--- src/rtl/corner_map_reader.sv ---
// Raster-scans the FAST corner map in SRAM4 and streams every pixel whose score meets SCORE_MIN
// downstream as an (x, y, score) record through a small credit-protected output FIFO.
module corner_map_reader #(
    parameter int SCORE_MIN  = 1,
    parameter int FIFO_DEPTH = 4,
    parameter int CNT_W      = 16
) (
    input  logic             clk,
    input  logic             n_rst,
    input  logic             start,
    input  logic [8:0]       max_x,
    input  logic [8:0]       max_y,
    input  logic [7:0]       SRAM4_in,
    output logic             read_SRAM4,
    output logic [8:0]       x_addr4,
    output logic [8:0]       y_addr4,
    output logic             corner_valid,
    input  logic             corner_ready,
    output logic [8:0]       corner_x,
    output logic [8:0]       corner_y,
    output logic [7:0]       corner_score,
    output logic             busy,
    output logic             done,
    output logic [CNT_W-1:0] corner_count,
    output logic [1:0]       dbg_state_o
);
    localparam int PW = $clog2(FIFO_DEPTH);
    localparam int CW = $clog2(FIFO_DEPTH + 1);

    typedef enum logic [1:0] {S_IDLE, S_SCAN, S_DRAIN, S_DONE} state_t;

    state_t           state_q;
    logic [8:0]       mx_q, my_q, x_q, y_q, ret_x_q, ret_y_q;
    logic             rd_q, infl_q, busy_q, done_q;
    logic [CNT_W-1:0] cnt_q;
    logic [25:0]      mem_q [FIFO_DEPTH];
    logic [PW-1:0]    wp_q, rp_q;
    logic [CW-1:0]    occ_q;

    logic             push, pop, can_issue, at_last;
    logic [CW:0]      pend;
    logic [8:0]       x_nxt, y_nxt;

    function automatic logic [PW-1:0] ptr_inc(input logic [PW-1:0] p);
        return (p == PW'(FIFO_DEPTH - 1)) ? '0 : p + 1'b1;
    endfunction

    // Credit counts every record that could still land in the FIFO: stored, returning, and requested.
    always_comb begin
        push      = infl_q && (SRAM4_in >= 8'(SCORE_MIN));
        pop       = (occ_q != '0) && corner_ready;
        pend      = (CW+1)'(occ_q) + (CW+1)'(rd_q) + (CW+1)'(infl_q);
        can_issue = pend < (CW+1)'(FIFO_DEPTH);
        at_last   = (x_q == mx_q) && (y_q == my_q);
        x_nxt     = x_q + 9'd1;
        y_nxt     = y_q;
        if (x_q == mx_q) begin
            x_nxt = 9'd0;
            y_nxt = y_q + 9'd1;
        end
    end

    // x_q/y_q always hold the most recently issued address, so at_last means the scan is fully issued.
    always_ff @(posedge clk) begin
        if (!n_rst) begin
            state_q <= S_IDLE;
            mx_q    <= '0;
            my_q    <= '0;
            x_q     <= '0;
            y_q     <= '0;
            ret_x_q <= '0;
            ret_y_q <= '0;
            rd_q    <= 1'b0;
            infl_q  <= 1'b0;
            busy_q  <= 1'b0;
            done_q  <= 1'b0;
            cnt_q   <= '0;
        end else begin
            infl_q  <= rd_q;
            ret_x_q <= x_q;
            ret_y_q <= y_q;
            rd_q    <= 1'b0;
            done_q  <= 1'b0;
            if (push && (cnt_q != '1)) cnt_q <= cnt_q + 1'b1;
            case (state_q)
                S_IDLE: begin
                    if (start) begin
                        mx_q    <= max_x;
                        my_q    <= max_y;
                        x_q     <= '0;
                        y_q     <= '0;
                        cnt_q   <= '0;
                        rd_q    <= 1'b1;
                        busy_q  <= 1'b1;
                        state_q <= S_SCAN;
                    end
                end
                S_SCAN: begin
                    if (at_last) begin
                        state_q <= S_DRAIN;
                    end else if (can_issue) begin
                        rd_q <= 1'b1;
                        x_q  <= x_nxt;
                        y_q  <= y_nxt;
                    end
                end
                S_DRAIN: begin
                    if (!rd_q && !infl_q && (occ_q == '0)) begin
                        busy_q  <= 1'b0;
                        done_q  <= 1'b1;
                        state_q <= S_DONE;
                    end
                end
                default: state_q <= S_IDLE;
            endcase
        end
    end

    always_ff @(posedge clk) begin
        if (!n_rst) begin
            for (int i = 0; i < FIFO_DEPTH; i++) mem_q[i] <= '0;
            wp_q  <= '0;
            rp_q  <= '0;
            occ_q <= '0;
        end else begin
            if (push) begin
                mem_q[wp_q] <= {ret_x_q, ret_y_q, SRAM4_in};
                wp_q        <= ptr_inc(wp_q);
            end
            if (pop) rp_q <= ptr_inc(rp_q);
            case ({push, pop})
                2'b10:   occ_q <= occ_q + 1'b1;
                2'b01:   occ_q <= occ_q - 1'b1;
                default: occ_q <= occ_q;
            endcase
        end
    end

    assign read_SRAM4   = rd_q;
    assign x_addr4      = x_q;
    assign y_addr4      = y_q;
    assign corner_valid = (occ_q != '0);
    assign corner_x     = mem_q[rp_q][25:17];
    assign corner_y     = mem_q[rp_q][16:8];
    assign corner_score = mem_q[rp_q][7:0];
    assign busy         = busy_q;
    assign done         = done_q;
    assign corner_count = cnt_q;
    assign dbg_state_o  = state_q;
endmodule

--- config.mk ---
export PLATFORM = asap7
export DESIGN_NAME = corner_map_reader
export DESIGN_NICKNAME = d
export VERILOG_FILES = /design/src/rtl/corner_map_reader.sv
export SDC_FILE = /design/constraint.sdc
export NUM_CORES = 1
export LEC_CHECK = 0
export ABC_AREA = 1
export BUFFER_PORTS_ARGS = -buffer_cell BUFx4_ASAP7_75t_R
export CAP_MARGIN = 20
export CORE_MARGIN = 2
export CORE_UTILIZATION = 60
export CORNER = TC
export CTS_BUF_LIST = BUFx16f_ASAP7_75t_R
export DETAILED_ROUTE_END_ITERATION = 6
export PLACE_DENSITY = 0.88
export SLEW_MARGIN = 20
export SYNTH_ARGS = -nofsm -noshare
export SYNTH_HDL_FRONTEND = slang
export SYNTH_SLANG_ARGS = --single-unit
--- constraint.sdc ---
# times in ps, capacitances in fF
create_clock -name clk -period 330 [get_ports clk]
set_input_delay 16.5 -clock clk [delete_from_list [all_inputs] [get_ports clk]]
set_output_delay 16.5 -clock clk [all_outputs]
set_load 5 [all_outputs]
# Yosys cells after proc, flatten, opt, wreduce, memory -nomap -nowiden
# Memory sizes are Yosys's and may differ from the RTL's. A register that Yosys moved wholly into a read port is not among the register bits.
# Index checks and enable logic that the tools add are counted.
# op_classes
add_sub_neg,9
multipliers,0
div_mod_pow,0
order_cmp,2
n_eq_ne,15
n_shift,0
n_mux,36
n_bitwise,0
reduce_logical,21
# ops
op,n
$mux 9,7
$mux 16,3
$pmux 9 s2,2
$mux 26,1
$reduce_or 26->1,1
$add 9x1->9 const B,2
$eq 9x9->1,2
$add 16x1->16 const B,1
$mux 2,8
$ne 16x16->1 const B,1
$ne 2x2->1 const B,6
$mux 1,11
$eq 2x2->1 const B,4
$ge 8x1->1 const B,1
$logic_and 1x1->1,6
$pmux 2 s3,1
$pmux 3 s2,1
$reduce_and 3->1,2
$reduce_bool 2->1,3
$reduce_and 5->1,1
$add 2x1->2 const B,2
$add 3x1->4,1
$add 4x1->4,1
$eq 2x1->1 const B,2
other kinds (10),13
# totals
reg_bits,83
latchBits,0
mem_bits_rw,104
rom_bits,0
word_cells,99
memories,1
# memory_table
memory,depth,word_bits,rd,rd_ports_with_merged_regs,wr,line,source
mem_q,4,26,1,1,4,36,logic [25:0] mem_q [FIFO_DEPTH];

# Depth between registers and ports, before layout
# Gate-level depths: netlist (run 1).
# depth
depth_word,7
depth_mapped,10

# Worst setup path before layout (run 1)
# No wires, ideal clock.
# synth_path
path_kind,flip-flop to flip-flop
startpoint,"reg state_q[1], in the netlist dbg_state_o[1]"
endpoint,"reg y_q[2], in the netlist y_addr4[2]"
setup_time_ps,21.6
arrival_ps,291.6
required_time_ps,308.4
slack_ps,16.7
path_stages_with_launch,9
period_less_slack_ps,313.3
cell_sequence,DFFHQNx1 > INVx2 > NOR2x1 > INVx2 > AOI21x1 > OAI21x1 > AOI21x1 > NAND2x1 > AOI21x1
# synth_between
elab_chain_cells,3
word_cells_on_any_way,9
classes_between,5 x eq/ne; 1 x mux; 3 x reduce/logical
# synth_lines
item,line,source
"start, declared",32,state_t state_q;
"start signal, assigned",66,state_q <= S_IDLE;
"start signal, assigned",95,state_q <= S_SCAN;
"start signal, assigned",100,state_q <= S_DRAIN;
$eq 2x1->1 or $logic_not 2->1 (tied branches),85,case (state_q)
$ne 2x2->1 (no line) or $reduce_bool 2->1 (tied branches),--,
$reduce_and 5->1 (no line),--,
"end signal, assigned",104,y_q <= y_nxt;
"end, declared",33,"logic [8:0] mx_q, my_q, x_q, y_q, ret_x_q, ret_y_q;"
# Parallel ways exist; a longest one is shown, timed or not.
# A chain may end at the register's enable or synchronous reset.

==> results of run 1 <==
-- Yosys cell counts --
library cell  instances  share of area, %
INVx2                 2             0.090
XNOR2x1               3              0.40
XOR2x1                1              0.13
OR3x1                 5              0.34
NOR3x1                3              0.37
OR2x2                 1             0.067
AND3x1               28               1.9
INVx1                81               2.7
AO21x1              178                12
NAND3x1               8              0.99
XNOR2x2               7              0.87
AND2x2               36               2.4
OA211x2              19               1.7
DFFHQNx1            189                42
BUFx6f                2              0.22
AND4x1                2              0.16
AOI21x1              31               2.8
OR4x1                 4              0.31
BUFx4f                4              0.36
XOR2x2               18               2.2
NOR2x1              111               7.5
AO22x1                1              0.10
BUFx2                40               2.2
OAI21x1              75               6.7
NAND2x1             131               8.8
BUFx3                16               1.1
AND2x4                1              0.11
OA21x2               11              0.87
-- kinds of logic (layout without fill, tap and decap cells) --
family,count (synthesis),count (layout),share of synthesized area [%]
AO/OA/AOI/OAI,315,315,24.2
XOR/XNOR,29,29,3.63
buffers and inverters,145,268,6.73
flip-flops,189,189,42.5
AND/OR/NAND/NOR,330,330,23.0
-- stage by stage --
stage	hold slack [ps]	power [mW]	utilization [%]	setup slack, ps
6_report	5.36	2.16	72.1	12.9
2_1_floorplan	23.6	1.26	-	16.7
5_1_grt	2.88	2.21	72.1	1.27
4_1_cts	1.69	2.16	72.0	0.438
3_5_place_dp	51.8	1.40	67.2	21.4
3_3_place_gp	51.3	1.40	67.2	26.7
-- layer usage --
layer | track usage [%] | vias to the layer above | routed length, um
M3 | 18.8 | 535 | 1270
M4 | 3.25 | 59 | 275
M5 | 1.50 | 0 | 44
M6 | 0 | 0 | 0
M7 | 0 | - | 0
M1 | - | 3494 | -
M2 | 20.3 | 4672 | 948
-- worst register-to-register path, stage by stage (launching register included) --
cell,delay (ps)
DFFHQNx1,67
XOR2x2,44
NOR2x1,13
NAND2x1,17
INVx1,14
AOI21x1,17
BUFx3,44
INVx1,27
AOI21x1,21
OAI21x1,15
AOI21x1,13
-- power by group through the flow --
stage	registers [mW]	logic (mW)	clock network, mW
after detailed placement	0.783	0.618	0
final	0.765	0.628	0.769
after global routing	0.765	0.656	0.792
after CTS	0.764	0.627	0.771
after global placement	0.782	0.615	0
after floorplan	0.779	0.478	0
-- path summary, 6_finish.rpt --
kind                              startpoint           to  slack [ps]  depth (start not counted)
worst min-delay path            corner_ready     register           5                          3
worst max-delay path                register  corner_x[6]          13                          6
worst min register to register   mem_q[0][6]  mem_q[0][6]          51                          1
worst max register to register    x_addr4[3]   x_addr4[8]          16                         10
-- flip-flops by register name (all words and copies together), names as in the netlist, 2 cells and up, named ones only --
register and cells:
wp_q 2, y_addr4 9, dbg_state_o 2, occ_q 3, rp_q 2, corner_count 16, mem_q 104, x_addr4 9
my_q 9, mx_q 9, ret_y_q 9, ret_x_q 9
-- cells in the final DEF, fill, tap and decap left out --
cell          count
INVx3             4
DFFHQNx1        189
AND2x4            1
OA21x2           11
CKINVDCx5p33      1
OA211x2          19
BUFx2            26
AND3x1           28
INVx6             5
AND2x2           36
INVx1            78
BUFx4            95
BUFx4f            1
XNOR2x2           7
XNOR2x1           3
NAND2x1         131
NOR3x1            3
OR3x1             5
NOR2x1          111
XOR2x2           18
OR4x1             4
AOI21x1          31
AO21x1          177
AND4x1            2
AO22x1            1
BUFx3            23
INVx2             5
XOR2x1            1
NAND3x1           8
OR2x2             1
BUFx6f            8
OAI21x1          75
AO21x2            1
BUFx16f          22
-- layout make-up --
class	instances	area share, %
multi-input cells	674	43.7
flip-flops and latches	189	36.5
repair buffers	153	9.86
clock buffers	22	4.67
inverters	83	2.46
well taps	106	2.05
clock inverters	10	0.782
-- what timing repair did --
item,in CTS,in global routing
setup buffers,0,1
hold endpoints to repair,34,0
hold buffers,26,0
setup endpoints to repair,0,27
resized for setup,0,4
==> flow_metrics.env, run 1 <==
export IMPL_status="completed"
export IMPL_dr_pass1_iters=2
export IMPL_crit_path_start_kind="register"
export IMPL_slew_viol_final=0
export IMPL_max_cap_viol_count=0
export IMPL_cpMaxStageDelayCell="DFFHQNx1"
export IMPL_combPwrFrac_pct=29.1
export IMPL_rsz0062_at_grt="no"
export IMPL_area_growth_pct=16.3
export IMPL_end_kind="output port"
export IMPL_die_area_sq_um=350
export IMPL_crit_path_cell_trace="INVx3 -> BUFx6f -> AO21x1 -> AO21x1 -> NAND2x1 -> BUFx4"
export IMPL_drc=0
export IMPL_route_antenna_remaining_nets=0
export IMPL_path_delay_family="buffers and inverters"
export IMPL_critical_path_class="register to output port"
export IMPL_wl_um=2540
export IMPL_setup_viol=0
export IMPL_io_buffers=95
export IMPL_postSynthCellCount=1008
export IMPL_p_clk_share_pct=35.6
export IMPL_worstPathMaxFanout=25
export IMPL_fill_cells=982
export IMPL_grt_max_degree=53
export IMPL_critPathBufInv=3
export IMPL_swShare_pct=31.9
export IMPL_ff_latch_area_sq_um=55.1
export IMPL_wl_per_cell_um=2.05
export IMPL_tightest_slew_ps=154
export IMPL_synth_warnings=1
export IMPL_multi_input_area_sq_um=65.9
export IMPL_arrival_ps=301
export IMPL_fin_crit_sh_pct=96.1
export IMPL_io_pins=96
export IMPL_hold_viol_final=0
export IMPL_final_area_sq_um=151
export IMPL_cp_common_cell="AO21x1"
export IMPL_crit_required_ps=314
export IMPL_path_clk_slew_ps=13
export IMPL_power_switching_uw=689
export IMPL_numCtsBuffers=17
export IMPL_die_width_um=18.7
export IMPL_viasPerCell=7.08
export IMPL_cts_tree="built"
export IMPL_final_layout_size_suffix_gt1_share_pct=25.1
export IMPL_avgSynthCellArea_sq_um=0.129
export IMPL_ctsHtreeMaxLevel=4
export IMPL_p_int_mw=1.47
export IMPL_min_period_ps=317
export IMPL_instances_no_fill=1237
export IMPL_synthesis_area_sq_um=130
export IMPL_post_place_cells=1178
export IMPL_overflow=0
export IMPL_cts_sinks=189
export IMPL_hold_class="primary input to register"
export IMPL_globalplace_congestion=0.544
export IMPL_synth_nets=1038
export IMPL_start_util_pct=62.0
export IMPL_ys_types=28
export IMPL_die_h_um=18.7
export IMPL_core_region_area_sq_um=209
export IMPL_slew_headroom_pct=51.9
export IMPL_yosysSeqAreaShare_pct=42.5
export IMPL_max_freq_mhz=3150
export IMPL_cts_root_buf="BUFx16f"
export IMPL_grt_pass1_vias=8313
export IMPL_worstSkewPairLatency_ps=63
export IMPL_via_count=8760
export IMPL_total_leakage_power_nw=147
export IMPL_grt_total_usage_pct=9.05
export IMPL_synth_seq_cells=189
export IMPL_cpPeakStageDelay_ps=63
export IMPL_dp_hpwl_um=1700
export IMPL_finalSetupTns_ps=0
export IMPL_finClkSkew_ps=7.06
export IMPL_drtIter0Drc=207
export IMPL_final_nets=1148
export IMPL_dpl_cell_area_sq_um=141
export IMPL_p_seq_share_pct=35.4
export IMPL_grt_pass1_wl_um=4160
export IMPL_diodes=0
export IMPL_ir_worst_vdd_uv=6910
export IMPL_num_rows=53
export IMPL_clockBufferDepth=2
export IMPL_power_density_mw_per_mm2=14300
No activity file was read; power rests on OpenSTA's default activity.
==> run 2, diff against run 1 <==
--- a/config.mk
+++ b/config.mk
@@ -6,14 +6,14 @@
 export NUM_CORES = 1
 export LEC_CHECK = 0
 export ABC_AREA = 1
-export BUFFER_PORTS_ARGS = -buffer_cell BUFx4_ASAP7_75t_R
 export CAP_MARGIN = 20
 export CORE_MARGIN = 2
 export CORE_UTILIZATION = 60
 export CORNER = TC
 export CTS_BUF_LIST = BUFx16f_ASAP7_75t_R
 export DETAILED_ROUTE_END_ITERATION = 6
-export PLACE_DENSITY = 0.88
+export DONT_BUFFER_PORTS = 1
+export PLACE_DENSITY = 0.84
 export SLEW_MARGIN = 20
 export SYNTH_ARGS = -nofsm -noshare
 export SYNTH_HDL_FRONTEND = slang
==> run 2 against run 1 <==
Against the previous run:
- global-route usage is 0.33 points lower
- clock-buffer cell count is 3 lower
- design area is 4.0% lower
- first-iteration DRC count is 14% lower
- via count is 2.6% lower
- critical path depth is 4 higher
- setup slack better by 3.6 ps
- clock skew is 0.10 ps lower
- fmax is 1.2% higher
- critical path type is now register to register
- register-to-register slack hardly changed
- die area stayed put
- non-clock buffer count is 32 lower
==> flow_metrics.env, run 2 (synthesized netlist as in run 1, its figures left out) <==
export IMPL_status="completed"
export IMPL_crit_path_cell_trace="XOR2x2 -> NOR2x1 -> NAND2x1 -> INVx1 -> AOI21x1 -> BUFx3 -> INVx1 -> AOI21x1 -> OAI21x1 -> AOI21x1"
export IMPL_cts_tree="built"
export IMPL_via_count=8534
export IMPL_overflow=0
export IMPL_route_antenna_remaining_nets=0
export IMPL_end_kind="register"
export IMPL_path_clk_slew_ps=14
export IMPL_path_delay_family="buffers and inverters"
export IMPL_num_rows=53
export IMPL_clockBufferDepth=2
export IMPL_finalSetupTns_ps=0
export IMPL_drtIter0Drc=179
export IMPL_power_total_mw=2.02
export IMPL_dpl_cell_area_sq_um=132
export IMPL_core_region_area_sq_um=209
export IMPL_crit_required_ps=370
export IMPL_critPathBufInv=3
export IMPL_grt_pass1_wl_um=3970
export IMPL_cp_common_cell="AOI21x1"
export IMPL_rsz0062_at_grt="no"
export IMPL_dr_wl_m3_um=1200
export IMPL_start_util_pct=62.0
export IMPL_hold_viol_final=0
export IMPL_io_pins=96
export IMPL_cts_root_buf="BUFx16f"
export IMPL_layout_common_cells="189 x DFFHQNx1, 177 x AO21x1, 131 x NAND2x1, 111 x NOR2x1, 80 x INVx1"
export IMPL_tightest_slew_ps=159
export IMPL_grt_pass1_vias=8029
export IMPL_max_cap_viol_count=0
export IMPL_wl_per_cell_um=2.09
export IMPL_ctsHtreeMaxLevel=4
export IMPL_final_area_sq_um=145
export IMPL_instances_no_fill=1205
export IMPL_cts_sinks=189
export IMPL_area_growth_pct=11.7
export IMPL_final_layout_size_suffix_gt1_share_pct=22.7
export IMPL_final_common_cell="DFFHQNx1"
export IMPL_slew_headroom_pct=50.2
export IMPL_die_width_um=18.7
export IMPL_setup_viol=0
export IMPL_timing_hold_ws_ps=2.45
export IMPL_max_freq_mhz=3190
export IMPL_grtUsagem4_pct=3.23
export IMPL_ir_worst_vdd_uv=5370
export IMPL_power_density_mw_per_mm2=13900
export IMPL_grt_total_usage_pct=8.72
export IMPL_wl_m2_um=967
export IMPL_numCtsBuffers=17
export IMPL_final_nets=1116
export IMPL_worstPathMaxFanout=16
export IMPL_cpMaxStageDelayCell="DFFHQNx1"
export IMPL_largest_reg_flops=104
export IMPL_dr_wl_m4_um=257
export IMPL_viasPerCell=7.08
export IMPL_min_period_ps=313
export IMPL_drc=0
export IMPL_ctsResizeCount=0
export IMPL_dr_pass1_iters=4
export IMPL_hold_class="primary input to register"
export IMPL_critical_path_class="register to register"
export IMPL_top_register="mem_q"
export IMPL_globalplace_congestion=0.556
export IMPL_finClkSkew_ps=6.96
export IMPL_slew_viol_final=0
export IMPL_grtUsagem3_pct=17.4
export IMPL_crit_path_start_kind="register"
export IMPL_dp_hpwl_um=1720
export IMPL_grt_max_degree=53
export IMPL_cpPeakStageDelay_ps=66
export IMPL_total_leakage_power_nw=136
export IMPL_wl_um=2520
export IMPL_die_h_um=18.7
export IMPL_busiest_layer="M2"
export IMPL_use_m2_pct=19.5
export IMPL_diodes=0
export IMPL_die_area_sq_um=350
export IMPL_post_place_cells=1095
export IMPL_worstSkewPairLatency_ps=62
export IMPL_io_buffers=0
export IMPL_fin_crit_sh_pct=95.0
export IMPL_arrival_ps=354
-- run 2: routing by layer --
layer	up-vias	part of all wire, %
M7	-	0
M5	2	3.6
M4	75	10
M2	4593	38
M3	433	48
M6	0	0
M1	3431	-
-- run 2: worst paths after layout --
check             depth (start not counted)           end  slack (ps)         start
hold reg to reg                           1  mem_q[2][19]          51  mem_q[2][19]
hold / removal                            4   mem_q[0][2]           2   SRAM4_in[2]
setup reg to reg                         10    x_addr4[8]          17    x_addr4[3]
setup / recovery                         10    x_addr4[8]          17    x_addr4[3]
-- run 2: what timing repair did --
item | in CTS | in global routing
hold buffers | 75 | 2
hold endpoints to repair | 65 | 2
setup endpoints to repair | 0 | 9
setup buffers | 0 | 1
-- run 2: where the power goes --
part           switching [mW]  internal (mW)
Combinational           0.355          0.204
Sequential             0.0268          0.736
Clock                   0.287          0.410
-- run 2: through the flow --
stage,worst slack [ps],utilization [%]
final,16.6,69.2
after global routing,5.64,69.2
after CTS,6.33,69.1
after detailed placement,15.7,63.0
after global placement,20.9,63.0
after floorplan,16.7,-
-- run 2: layout make-up --
| type | count | area, sq um |
|---|---|---|
| multi-input cells | 674 | 65.9 |
| clock buffers | 19 | 6.09 |
| well taps | 106 | 3.09 |
| flip-flops and latches | 189 | 55.1 |
| fillers | 1018 | 64.4 |
| clock inverters | 13 | 1.25 |
| repair buffers | 121 | 9.81 |
| inverters | 83 | 3.69 |
-- run 2: worst register-to-register path, stage by stage, from the launching register on --
cell      delay (ps)
DFFHQNx1          66
XOR2x2            43
NOR2x1            12
NAND2x1           17
INVx1             14
AOI21x1           18
BUFx3             47
INVx1             27
AOI21x1           20
OAI21x1           14
AOI21x1           13
==> run 3, diff against run 2 <==
--- a/config.mk
+++ b/config.mk
@@ -8,12 +8,12 @@
 export ABC_AREA = 1
 export CAP_MARGIN = 20
 export CORE_MARGIN = 2
-export CORE_UTILIZATION = 60
+export CORE_UTILIZATION = 50
 export CORNER = TC
 export CTS_BUF_LIST = BUFx16f_ASAP7_75t_R
 export DETAILED_ROUTE_END_ITERATION = 6
 export DONT_BUFFER_PORTS = 1
-export PLACE_DENSITY = 0.84
+export PLACE_DENSITY = 0.76
 export SLEW_MARGIN = 20
 export SYNTH_ARGS = -nofsm -noshare
 export SYNTH_HDL_FRONTEND = slang
==> constraint.sdc (replaced) <==
# times in ps, capacitances in fF
create_clock -name clk -period 280 [get_ports clk]
set_input_delay 14 -clock clk [delete_from_list [all_inputs] [get_ports clk]]
set_output_delay 14 -clock clk [all_outputs]
set_load 5 [all_outputs]
==> run 3 against run 2 <==
Against the previous run:
- critical endpoint is now corner_x[1]
- core utilization fell by 9.6 points
- sequential power rose by 18%
- sequential share of layout area fell by 1.8 points
- clock power rose by 23%
- global-route usage fell by 1.1 points
- non-clock buffer count rose by 41
- setup slack got worse by 20 ps
- combinational power rose by 31%
- routed wire length rose by 2.8%
- clock-buffer cell count did not move
- critical path type is now register to output port
- critical path depth fell by 6
- the flow now finishes with violations (negative setup slack)
==> flow_metrics.env, run 3 (synthesized netlist as in run 1, its figures left out) <==
export IMPL_status="finished with violations"
export IMPL_violations="negative setup slack"
export IMPL_crit_path_start_kind="register"
export IMPL_crit_required_ps=266
export IMPL_worstPathMaxFanout=52
export IMPL_cts_tree="built"
export IMPL_tightest_slew_ps=130
export IMPL_critPathBufInv=1
export IMPL_grt_pass1_wl_um=4080
export IMPL_top_register="mem_q"
export IMPL_cts_sinks=189
export IMPL_max_cap_viol_count=0
export IMPL_route_antenna_remaining_nets=0
export IMPL_dr_wl_m4_um=267
export IMPL_cts_root_buf="BUFx16f"
export IMPL_critical_path_class="register to output port"
export IMPL_wl_um=2590
export IMPL_grt_total_usage_pct=7.65
export IMPL_worstSkewPairLatency_ps=61
export IMPL_ir_worst_vdd_uv=6960
export IMPL_wl_per_cell_um=2.06
export IMPL_dr_wl_m3_um=1240
export IMPL_start_util_pct=50.8
export IMPL_num_rows=59
export IMPL_finClkSkew_ps=6.51
export IMPL_final_common_cell="DFFHQNx1"
export IMPL_setup_viol=9
export IMPL_core_region_area_sq_um=255
export IMPL_wl_m2_um=1020
export IMPL_final_nets=1157
export IMPL_dp_hpwl_um=1750
export IMPL_arrival_ps=270
export IMPL_via_count=8681
export IMPL_timing_hold_ws_ps=6.09
export IMPL_final_layout_size_suffix_gt1_share_pct=28.2
export IMPL_top_layer_used="M5"
export IMPL_power_total_mw=2.49
export IMPL_clockBufferDepth=2
export IMPL_drtIter0Drc=173
export IMPL_end_kind="output port"
export IMPL_max_freq_mhz=3520
export IMPL_fin_crit_sh_pct=101
export IMPL_worst_slack_ps=-3.77
export IMPL_ctsHtreeMaxLevel=4
export IMPL_overflow=0
export IMPL_area_growth_pct=17.5
export IMPL_cpPeakStageDelay_ps=75
export IMPL_slew_headroom_pct=59.2
export IMPL_globalplace_congestion=0.540
export IMPL_dr_pass1_iters=4
export IMPL_rsz0062_at_grt="yes"
export IMPL_die_width_um=20.1
export IMPL_hold_viol_final=0
export IMPL_cp_common_cell="AO21x1"
export IMPL_drc=0
export IMPL_largest_reg_flops=104
export IMPL_grt_max_degree=53
export IMPL_hold_class="primary input to register"
export IMPL_min_period_ps=284
export IMPL_viasPerCell=6.90
export IMPL_path_clk_slew_ps=14
export IMPL_fill_cells=1233
export IMPL_path_delay_family="flip-flops"
export IMPL_slew_viol_final=0
export IMPL_numCtsBuffers=17
export IMPL_cpMaxStageDelayCell="DFFHQNx2"
export IMPL_diodes=0
export IMPL_crit_path_cell_trace="BUFx16f -> AO21x1 -> AO21x1 -> NAND2x2"
export IMPL_die_area_sq_um=404
export IMPL_layout_common_cells="188 x DFFHQNx1, 177 x AO21x1, 109 x NAND2x1, 109 x NOR2x1, 82 x BUFx2"
export IMPL_io_pins=96
export IMPL_power_density_mw_per_mm2=16300
export IMPL_die_h_um=20.1
export IMPL_io_buffers=0
export IMPL_total_leakage_power_nw=147
export IMPL_grt_pass1_vias=8063
-- run 3: cell types whose count changed in the layout (fill, tap and decap cells not counted), moves of 3 or more --
cell / change
BUFx6f: +8
NAND2x2: +22
INVx1: -3
BUFx3: +25
BUFx2: +5
NAND2x1: -22
-- run 3: area by class of cell --
cell class                      instances  area, sq um  share of cell area [%]
Clock inverter                         13         2.19                    1.43
Multi-Input combinational cell        674         67.6                    44.3
Clock buffer                           19         6.09                    4.00
Tap cell                              118         3.44                    2.26
Timing Repair Buffer                  162         14.2                    9.33
Inverter                               83         3.78                    2.48
Sequential cell                       189         55.1                    36.2
-- run 3: stage by stage --
step / setup TNS [ps] / util [%] / std cells / worst slack (ps) / instance area (sq um)
final: -22.4 / 59.7 / 1258 / -3.77 / 152
after global placement: 0 / 53.1 / 1140 / 5.48 / 136
after CTS: -3.06 / 59.2 / 1252 / -1.16 / 151
after global routing: -191 / 59.7 / 1258 / -12.7 / 152
after detailed placement: 0 / 53.1 / 1140 / 2.78 / 136
after floorplan: -232 / - / 1008 / -25.3 / 130
-- run 3: worst register-to-register path: stages, from the launching register on --
cell and delay (ps):
DFFHQNx1 63, XOR2x2 42, NOR2x1 12, NAND2x1 19
NOR3x1 18, AOI21x1 22, AOI21x1 22, BUFx6f 31
OAI21x1 20, AOI21x1 13
-- run 3: power breakdown --
part           total (mW)  leakage [nW]  internal (mW)  switching [mW]
logic               0.730          93.5          0.290           0.440
clock network       0.856          11.5          0.493           0.363
registers           0.902          41.6          0.868          0.0341
-- run 3: worst paths after layout --
path / startpoint / to / slack (ps) / cells past startpoint
worst max-delay path: register / corner_x[1] / -4 / 4
worst min-delay path: n_rst / mem_q[1][4] / 6 / 3
worst min register to register: mem_q[2][13] / mem_q[2][13] / 52 / 1
worst max register to register: y_addr4[0] / y_addr4[6] / 7 / 9
-- run 3: per-layer routing --
layer | GRT usage (%) | up-vias
M7 | 0 | -
M6 | 0 | 0
M5 | 1.64 | 0
M4 | 3.20 | 61
M3 | 15.3 | 443
M2 | 17.0 | 4666
M1 | - | 3511
-- run 3: what timing repair did --
| action | 4_1_cts | 5_1_grt |
|---|---|---|
| hold endpoints to repair | 72 | 2 |
| pin swaps | 0 | 5 |
| setup endpoints to repair | 27 | 78 |
| setup buffers | 0 | 4 |
| hold buffers | 80 | 2 |
| gates resized for setup | 29 | 13 |
